`config.mk`:
```
export PLATFORM = asap7
export DESIGN_NAME = vlsu_axi_ot_tracker
export DESIGN_NICKNAME = d
export VERILOG_FILES = /design/src/rtl/vlsu_axi_ot_tracker.sv
export SDC_FILE = /design/constraint.sdc
export NUM_CORES = 1
export LEC_CHECK = 0
export ABC_AREA = 1
export BUFFER_PORTS_ARGS = -buffer_cell BUFx2_ASAP7_75t_R
export CAP_MARGIN = 0
export CORE_ASPECT_RATIO = 1.1
export CORE_MARGIN = 1.5
export CORE_UTILIZATION = 52
export CORNER = WC
export DETAILED_ROUTE_END_ITERATION = 16
export GPL_TIMING_DRIVEN = 0
export PLACE_DENSITY = 0.87
export SLEW_MARGIN = 20
export SYNTH_ARGS = -nofsm -noshare
export SYNTH_HDL_FRONTEND = slang
export SYNTH_SLANG_ARGS = --single-unit
```
`constraint.sdc`:
```
# times in ps, capacitances in fF
create_clock -name clk_i -period 1130 [get_ports clk_i]
set_clock_uncertainty 10 [all_clocks]
set_input_delay 56.5 -clock clk_i [delete_from_list [all_inputs] [get_ports clk_i]]
set_output_delay 56.5 -clock clk_i [all_outputs]
set_load 2 [all_outputs]
```
`src/rtl/vlsu_axi_ot_tracker.sv`:
```
// -----------------------------------------------------------------------------
// vlsu_axi_ot_tracker
//
// Purpose:
//   Sits between the vector load/store unit's AXI master port and the memory
//   interconnect. All five channels pass through with zero added latency. The
//   block only sees handshakes, last bits and response codes; payload buses
//   are routed around it. It caps and counts outstanding read (AR without its
//   R last) and write (AW without its B) bursts, reports "stores in flight"
//   and idle status, and keeps sticky response/protocol error flags.
//
// Optional feature (macro VLSU_AXI_OT_W_GATE_EN):
//   When defined, W beats are held back until their AW has been accepted, and
//   AW acceptance is limited to MaxWPend bursts whose W last is still owed.
//   When undefined, W passes through untouched and no W tracking state exists.
//
// Ports:
//   clk_i, rst_i                  clock, synchronous active-high reset
//   s_aw_*/m_aw_*                 AW handshake, gated when write cap reached
//   s_w_*/m_w_*                   W handshake (+ last), optionally gated
//   m_b_*/s_b_*                   B handshake + resp, pass-through
//   s_ar_*/m_ar_*                 AR handshake, gated when read cap reached
//   m_r_*/s_r_*                   R handshake + last + resp, pass-through
//   clr_err_i                     clears sticky error flags
//   rd_ot_o, wr_ot_o              outstanding read / write burst counts
//   st_pending_o                  writes outstanding
//   idle_o                        nothing outstanding
//   resp_err_o                    sticky: SLVERR/DECERR seen on B or R
//   proto_err_o                   sticky: B / R last with its counter at zero
// -----------------------------------------------------------------------------
module vlsu_axi_ot_tracker #(
   parameter int MaxRdOt  = 8,
   parameter int MaxWrOt  = 8,
   parameter int MaxWPend = 4,
   parameter int CntW     = $clog2(((MaxRdOt > MaxWrOt) ? MaxRdOt : MaxWrOt) + 1)
) (
   input  logic            clk_i,
   input  logic            rst_i,
   // AW
   input  logic            s_aw_valid_i,
   output logic            s_aw_ready_o,
   output logic            m_aw_valid_o,
   input  logic            m_aw_ready_i,
   // W
   input  logic            s_w_valid_i,
   input  logic            s_w_last_i,
   output logic            s_w_ready_o,
   output logic            m_w_valid_o,
   input  logic            m_w_ready_i,
   // B
   input  logic            m_b_valid_i,
   input  logic [1:0]      m_b_resp_i,
   output logic            m_b_ready_o,
   output logic            s_b_valid_o,
   input  logic            s_b_ready_i,
   // AR
   input  logic            s_ar_valid_i,
   output logic            s_ar_ready_o,
   output logic            m_ar_valid_o,
   input  logic            m_ar_ready_i,
   // R
   input  logic            m_r_valid_i,
   input  logic            m_r_last_i,
   input  logic [1:0]      m_r_resp_i,
   output logic            m_r_ready_o,
   output logic            s_r_valid_o,
   input  logic            s_r_ready_i,
   // status
   input  logic            clr_err_i,
   output logic [CntW-1:0] rd_ot_o,
   output logic [CntW-1:0] wr_ot_o,
   output logic            st_pending_o,
   output logic            idle_o,
   output logic            resp_err_o,
   output logic            proto_err_o
);

   localparam logic [CntW-1:0] RdMax   = CntW'(MaxRdOt);
   localparam logic [CntW-1:0] WrMax   = CntW'(MaxWrOt);
   localparam logic [CntW-1:0] CntZero = {CntW{1'b0}};

   // Counter step: +1/-1 cancel; a lone decrement at zero saturates at zero.
   function automatic logic [CntW-1:0] next_cnt(input logic [CntW-1:0] cnt,
                                                input logic            inc,
                                                input logic            dec);
      logic [CntW-1:0] nxt;
      case ({inc, dec})
         2'b10:   nxt = cnt + CntW'(1'b1);
         2'b01:   nxt = (cnt == CntZero) ? cnt : (cnt - CntW'(1'b1));
         default: nxt = cnt;
      endcase
      return nxt;
   endfunction

   // Error-class response (SLVERR or DECERR).
   function automatic logic is_err_resp(input logic [1:0] resp);
      return (resp == 2'b10) || (resp == 2'b11);
   endfunction

   logic [CntW-1:0] rd_cnt_r, rd_cnt_d_s;
   logic [CntW-1:0] wr_cnt_r, wr_cnt_d_s;
   logic            resp_err_r, proto_err_r;
   logic            resp_err_d_s, proto_err_d_s;

   logic rd_full_s, wr_full_s, w_pend_full_s;
   logic ar_hs_s, aw_hs_s, r_last_hs_s, b_hs_s;
   logic resp_set_s, proto_set_s;

   // Gating decodes come only from registered state, so valid never waits on ready.
   assign rd_full_s = (rd_cnt_r == RdMax);
   assign wr_full_s = (wr_cnt_r == WrMax);

   assign m_ar_valid_o = s_ar_valid_i & ~rd_full_s;
   assign s_ar_ready_o = m_ar_ready_i & ~rd_full_s;
   assign m_aw_valid_o = s_aw_valid_i & ~wr_full_s & ~w_pend_full_s;
   assign s_aw_ready_o = m_aw_ready_i & ~wr_full_s & ~w_pend_full_s;

   assign s_r_valid_o = m_r_valid_i;
   assign m_r_ready_o = s_r_ready_i;
   assign s_b_valid_o = m_b_valid_i;
   assign m_b_ready_o = s_b_ready_i;

   assign ar_hs_s     = m_ar_valid_o & m_ar_ready_i;
   assign aw_hs_s     = m_aw_valid_o & m_aw_ready_i;
   assign r_last_hs_s = m_r_valid_i & s_r_ready_i & m_r_last_i;
   assign b_hs_s      = m_b_valid_i & s_b_ready_i;

   // Response errors count on every R beat, not only the last one.
   assign resp_set_s  = (m_r_valid_i & s_r_ready_i & is_err_resp(m_r_resp_i)) |
                        (b_hs_s & is_err_resp(m_b_resp_i));
   // A completion with nothing outstanding is a protocol error even if a
   // request is accepted in the same cycle.
   assign proto_set_s = (r_last_hs_s & (rd_cnt_r == CntZero)) |
                        (b_hs_s & (wr_cnt_r == CntZero));

`ifdef VLSU_AXI_OT_W_GATE_EN
   localparam int              PendW   = $clog2(MaxWPend + 1);
   localparam logic [PendW-1:0] PendMax = PendW'(MaxWPend);

   logic [PendW-1:0] w_pend_r, w_pend_d_s;
   logic             w_open_s, w_last_hs_s;

   // W may only flow once its AW has been accepted.
   assign w_open_s      = (w_pend_r != {PendW{1'b0}});
   assign w_pend_full_s = (w_pend_r == PendMax);
   assign m_w_valid_o   = s_w_valid_i & w_open_s;
   assign s_w_ready_o   = m_w_ready_i & w_open_s;
   assign w_last_hs_s   = s_w_valid_i & m_w_ready_i & w_open_s & s_w_last_i;

   // Next value of the owed-W-last count; gating makes underflow impossible.
   always_comb begin
      w_pend_d_s = w_pend_r;
      case ({aw_hs_s, w_last_hs_s})
         2'b10:   w_pend_d_s = w_pend_r + PendW'(1'b1);
         2'b01:   w_pend_d_s = w_pend_r - PendW'(1'b1);
         default: w_pend_d_s = w_pend_r;
      endcase
   end

   // Owed-W-last count register.
   always_ff @(posedge clk_i) begin
      if (rst_i) begin
         w_pend_r <= {PendW{1'b0}};
      end else begin
         w_pend_r <= w_pend_d_s;
      end
   end
`else
   logic w_last_unused_s;

   assign w_last_unused_s = s_w_last_i;
   assign w_pend_full_s   = 1'b0;
   assign m_w_valid_o     = s_w_valid_i;
   assign s_w_ready_o     = m_w_ready_i;
`endif

   // Next-state for counters and sticky flags; a set beats a same-cycle clear.
   always_comb begin
      rd_cnt_d_s    = next_cnt(rd_cnt_r, ar_hs_s, r_last_hs_s);
      wr_cnt_d_s    = next_cnt(wr_cnt_r, aw_hs_s, b_hs_s);
      resp_err_d_s  = resp_set_s  | (resp_err_r  & ~clr_err_i);
      proto_err_d_s = proto_set_s | (proto_err_r & ~clr_err_i);
   end

   // Tracking state registers.
   always_ff @(posedge clk_i) begin
      if (rst_i) begin
         rd_cnt_r    <= CntZero;
         wr_cnt_r    <= CntZero;
         resp_err_r  <= 1'b0;
         proto_err_r <= 1'b0;
      end else begin
         rd_cnt_r    <= rd_cnt_d_s;
         wr_cnt_r    <= wr_cnt_d_s;
         resp_err_r  <= resp_err_d_s;
         proto_err_r <= proto_err_d_s;
      end
   end

   assign rd_ot_o      = rd_cnt_r;
   assign wr_ot_o      = wr_cnt_r;
   assign st_pending_o = (wr_cnt_r != CntZero);
   assign idle_o       = (rd_cnt_r == CntZero) & (wr_cnt_r == CntZero);
   assign resp_err_o   = resp_err_r;
   assign proto_err_o  = proto_err_r;

endmodule

```
==> results of run 1 <==
kinds of logic (layout without fill, tap and decap cells):
kind of cell / after synthesis / in the layout / synth area share [%]
and+or+nand+nor: 36 / 36 / 30.9
buffers and inverters: 28 / 67 / 12.9
AOI/OAI and AO/OA: 26 / 26 / 24.5
DFF: 10 / 10 / 24.3
xor gates and xnor gates: 3 / 3 / 4.01
adders and majority gates: 2 / 2 / 3.41
cells in the final DEF, fill, tap and decap left out, drive strengths merged:
cell type  count
BUF           45
INV           22
OAI21         12
NOR2          11
DFFHQN        10
AND2          10
NAND2          8
AOI21          5
OA21           5
AND3           5
XOR2           3
NAND3          2
AO21           2
FA             2
AO32           1
OAI22          1
critical path, stage by stage, from the launching register on:
cell      delay [ps]
DFFHQNx1         126
NAND2x1           48
OAI21x1           22
OAI21x1           42
INVx1             30
FAx1              39
XOR2x2            53
NAND2x2           20
OAI21x1           25
NOR2x2            18
metrics by stage:
step                      total power, µW  utilization [%]  worst slack (ps)  instance area, µm²
after floorplan                      19.0                -               694                12.0
after detailed placement             22.3             70.7               675                15.6
after global routing                 29.2             72.2               659                15.9
after CTS                            28.5             72.2               676                15.9
final                                28.2             72.2               680                15.9
after global placement               22.1             70.7               678                15.6
power by group:
part	internal [µW]	leakage, µW	switching [µW]
registers	9.25	0.0267	0.928
clock network	3.37	0.00471	2.94
logic	5.31	0.163	6.19
routing by layer:
layer  vias to the layer above  wire, µm  GRT usage [%]  share of wire, %
M6                           0         0              0                 0
M5                           0        21           3.28               8.8
M7                           -         0              0                 0
M4                          22        18           1.81               7.5
M1                         396         -              -                 -
M3                          47       112           9.84                47
M2                         488        87           9.86                36
sequential cells by signal, summed over array words and instances (netlist names):
signal,cells
rd_ot_o,4
proto_err_o,1
wr_ot_o,4
resp_err_o,1
worst max-delay path by stage:
stage / from / end / slack, ps / cells past startpoint
global route: rd_ot_o[2] / rd_ot_o[2] / 659 / 9
detailed placement: rd_ot_o[2] / rd_ot_o[2] / 675 / 9
floorplan: rd_ot_o[2] / rd_ot_o[2] / 694 / 9
CTS: rd_ot_o[2] / rd_ot_o[2] / 676 / 9
global placement: rd_ot_o[2] / rd_ot_o[2] / 678 / 9
finish: rd_ot_o[2] / rd_ot_o[2] / 680 / 9
cell type report:
type | instances | share of cell area [%]
buffer | 6 | 2.75
tap | 36 | 6.59
clock buffer | 4 | 2.11
sequential | 10 | 18.3
multi-input combinational | 67 | 47.3
timing repair buffer | 35 | 16.0
inverter | 22 | 6.96
==> reports/results.ini, run 1 <==
[grt]
grt-ovfl-total = 0
first_global_vias = 951
grt_pass1_wl_um = 403
grt_use_total_pct = 5.06
grt_max_degree = 7

[timing]
fin_crit_ps = 450
finalHoldViolations = 0
setup_tns_ps = 0
rsz0062_at_grt = false
finalCritPeriodShare_pct = 39.9
relSlewSlack_pct = 62.4
hold_ws_ps = 13.4
setup_violations = 0
final_max_slew_viol_count = 0
tightest_slew_ps = 120
fmax_mhz = 2220

[floorplan]
placementRows = 18
core_um2 = 22.0
die_area_um2 = 60.9
io_pins = 41
start_util_pct = 54.4
die_x_um = 7.58
die_y_um = 8.04

[route]
wl_per_cell_um = 1.33
first_pass_iters = 2
routed_wl_um = 239
vias_per_cell = 5.29
vias = 953
antenna_left = 0
drtIter0Drc = 11
drc = 0

[synth]
async_reset_ff_share_pct = 0
postSynthCellCount = 105
yosysUniqueCellTypes = 21
yosysSeqAreaShare_pct = 24.3
yosys_most_used_dff = DFFHQNx1
synth_commonest_cells = 18 x INVx1, 12 x OAI21x1, 10 x DFFHQNx1
syn_nets = 126
yosysTopAreaCellShare_pct = 24.3
synth_area_leaders = DFFHQNx1 24%, OAI21x1 12%, AND2x2 6.6%, INVx1 6.6%, NOR2x2 6.1%
syn_area_um2 = 12.0
yosys.area.top_type = DFFHQNx1
synth-seq-cells = 10
synth-warning-count = 1
synth.most_common_cell = INVx1
avgSynthCellArea_um2 = 0.114

[finish]
final-seq-area_um2 = 2.92
synthToLayoutAreaGrowth_pct = 32.8
layoutNonFillerInstCount = 180
fillCellCount = 145
multi_input_area_um2 = 7.52
n_antenna_cell = 0
nets = 166
drive_above_1_share_pct = 50.7

[hold_path]
hold_depth = 2
whs_endpoint = rd_ot_o[0]
worstHoldStart = rst_i
hold_class = in2reg

[place]
dp.cells = 176
port_buffers = 35
place_congestion = 0.465
dp_hpwl_um = 218

[cts]
cts_tree = built
clock_latency_ps = 59
h-tree-depth = 1
cts.sinks = 10
cts.repair.resized = 0
cts_buffer_depth = 2
cts_setup_buffers = 0
clk_pin_slew_ps = 33
hold_buffers = 0
cts-root-buf = BUFx2
cts_buffers = 3

[worst_setup_path]
cp_data_arrival_time_ps = 483
end_kind = register
reg2reg_from = rd_ot_o[2]
r2r_slack_ps = 680
critPathMaxFanout = 5
setup.worst_path.start_class = register
cp_data_required_time_ps = 1163
crit_type = reg2reg
reg2reg_depth = 9
r2r_end = rd_ot_o[2]

[power_and_ir_drop]
irDropWorstVdd_mv = 0.715
p_leak_uw = 0.194
power_density_mw_per_mm2 = 1770

[status]
status = complete, no violations

[run]
drv_cap = 0

Note: power is estimated with default switching activity, not from simulation.
==> run 2: changes to the inputs <==
--- a/config.mk
+++ b/config.mk
@@ -10,11 +10,11 @@
 export CAP_MARGIN = 0
 export CORE_ASPECT_RATIO = 1.1
 export CORE_MARGIN = 1.5
-export CORE_UTILIZATION = 52
+export CORE_UTILIZATION = 48
 export CORNER = WC
 export DETAILED_ROUTE_END_ITERATION = 16
 export GPL_TIMING_DRIVEN = 0
-export PLACE_DENSITY = 0.87
+export PLACE_DENSITY = 0.81
 export SLEW_MARGIN = 20
 export SYNTH_ARGS = -nofsm -noshare
 export SYNTH_HDL_FRONTEND = slang
==> constraint.sdc (replaced) <==
# times in ps, capacitances in fF
create_clock -name clk_i -period 420 [get_ports clk_i]
set_clock_uncertainty 10 [all_clocks]
set_input_delay 21 -clock clk_i [delete_from_list [all_inputs] [get_ports clk_i]]
set_output_delay 21 -clock clk_i [all_outputs]
set_load 2 [all_outputs]
==> run 2 against run 1 <==
Non-clock buffer count is 17 higher. Die area increased by 5.1%. Sequential cell count unchanged. Core utilization is 2.5 points higher. Hold slack lost 1.8 ps. Power grew to 2.8 times the previous value. Critical path type unchanged.
==> reports/results.ini, run 2 (synthesized netlist as in run 1, its figures left out) <==
[status]
status = complete, no violations

[grt]
grt_use_total_pct = 5.34
grt_max_degree = 7
grt_pass1_wl_um = 438
first_global_vias = 1041
grt-ovfl-total = 0

[timing]
finalCritPeriodShare_pct = 98.3
rsz0062_at_grt = true
relSlewSlack_pct = 68.2
setup_tns_ps = 0
final_max_slew_viol_count = 0
fin_crit_ps = 413
fmax_mhz = 2420
tightest_slew_ps = 102
setup_violations = 0
finalHoldViolations = 0

[power_and_ir_drop]
power_density_mw_per_mm2 = 4560
power.internal_uw = 50.2
p_leak_uw = 0.217
irDropWorstVdd_mv = 2.22
p_seq_share_pct = 33.7
p_sw_share_pct = 36.0
clkPwrFrac_pct = 21.6
power_frac_comb_pct = 44.6
p_sw_uw = 28.3

[finish]
synthToLayoutAreaGrowth_pct = 43.9
final_cell_mix = 61 x BUFx2, 18 x INVx1, 12 x OAI21x1, 9 x AND2x2, 8 x DFFHQNx1
finalInstanceArea_um2 = 17.2
layoutNonFillerInstCount = 197
nets = 183
final_common_cell = BUFx2
drive_above_1_share_pct = 57.8
n_antenna_cell = 0

[floorplan]
core_um2 = 23.1
die_area_um2 = 64.0
start_util_pct = 51.9
die_x_um = 7.76
io_pins = 41
die_y_um = 8.24
placementRows = 18

[route]
wl_m4_um = 33
wl_m2_um = 93
drc = 0
antenna_left = 0
drtIter0Drc = 22
vias = 1061
m3_length_um = 134
routed_wl_um = 283
vias_per_cell = 5.39
first_pass_iters = 2
wl_per_cell_um = 1.44

[place]
dp_hpwl_um = 223
dp.cells = 176
port_buffers = 35
dpl_cell_area_um2 = 15.7
place_congestion = 0.484

[worst_setup_path]
cp_data_arrival_time_ps = 445
critPathMaxFanout = 5
r2r_slack_ps = 7
cp_slowest_cell = DFFHQNx1
crit_type = reg2reg
path_cells = BUFx2 > AND2x2 > NAND2x1 > NOR2x1 > OAI21x1 > OAI21x1 > AND2x2 > NOR2x2
slowest_delay_ps = 102
cp_data_required_time_ps = 452
end_kind = register
setup.worst_path.start_class = register

[hold_path]
hold_class = in2reg

[cts]
cts_tree = built
cts.sinks = 10
cts_buffers = 3
clk_pin_slew_ps = 31
cts-root-buf = BUFx2
cts_buffer_depth = 2
clock_latency_ps = 59
h-tree-depth = 1

[run]
drv_cap = 0

-- run 2: worst paths after layout --
path / start / to / cells after the start
max: rd_ot_o[0] / rd_ot_o[3] / 8
min: rst_i / rd_ot_o[1] / 4
max reg2reg: rd_ot_o[0] / rd_ot_o[3] / 8
min reg2reg: proto_err_o / proto_err_o / 2
-- run 2: stage by stage --
step	setup slack [ps]	power, µW	hold WS [ps]	utilization [%]
final	7.35	78.7	11.6	74.7
after global routing	-5.71	81.3	11.7	74.7
after CTS	-3.87	77.7	10.3	72.2
after detailed placement	-30.9	59.9	47.4	67.8
after global placement	-20.5	59.4	46.6	67.8
after floorplan	-9.84	51.0	4.32	-
-- run 2: layout make-up --
cell class                      instances  area (µm²)
Sequential cell                        10        2.95
Fill cell                             143        5.85
Timing Repair Buffer                   52        3.79
Buffer                                  6       0.437
Tap cell                               36        1.05
Multi-Input combinational cell         67        7.58
Inverter                               22        1.11
Clock buffer                            4       0.335
-- run 2: worst max-delay path, delay by kind of cell, from the launching register on --
| family | cells | cell delay, ps |
|---|---|---|
| compound gates | 2 | 91 |
| buf+inv | 1 | 43 |
| flops | 1 | 102 |
| simple gates | 5 | 149 |
-- run 2: layer usage --
metal	share of wire, %	GRT usage, %	up-vias
M2	33	9.87	545
M7	0	0	-
M1	-	-	430
M6	0	0	0
M3	47	10.9	65
M5	7.1	3.13	0
M4	12	2.17	21
-- run 2: repair_timing --
action	CTS	global route
endpoints found under the setup margin	4	2
hold endpoints to repair	5	0
hold buffers	3	0
pin swaps	0	2
gates resized for setup	1	0
setup buffers	6	8
-- run 2: power by group through the flow --
stage | sequential, µW | clock, µW | combinational (µW)
after floorplan | 28.0 | 0 | 23.0
after global placement | 28.3 | 0 | 31.1
after detailed placement | 28.4 | 0 | 31.5
after CTS | 26.5 | 17.2 | 34.0
after global routing | 26.6 | 17.9 | 36.8
final | 26.5 | 17.0 | 35.1
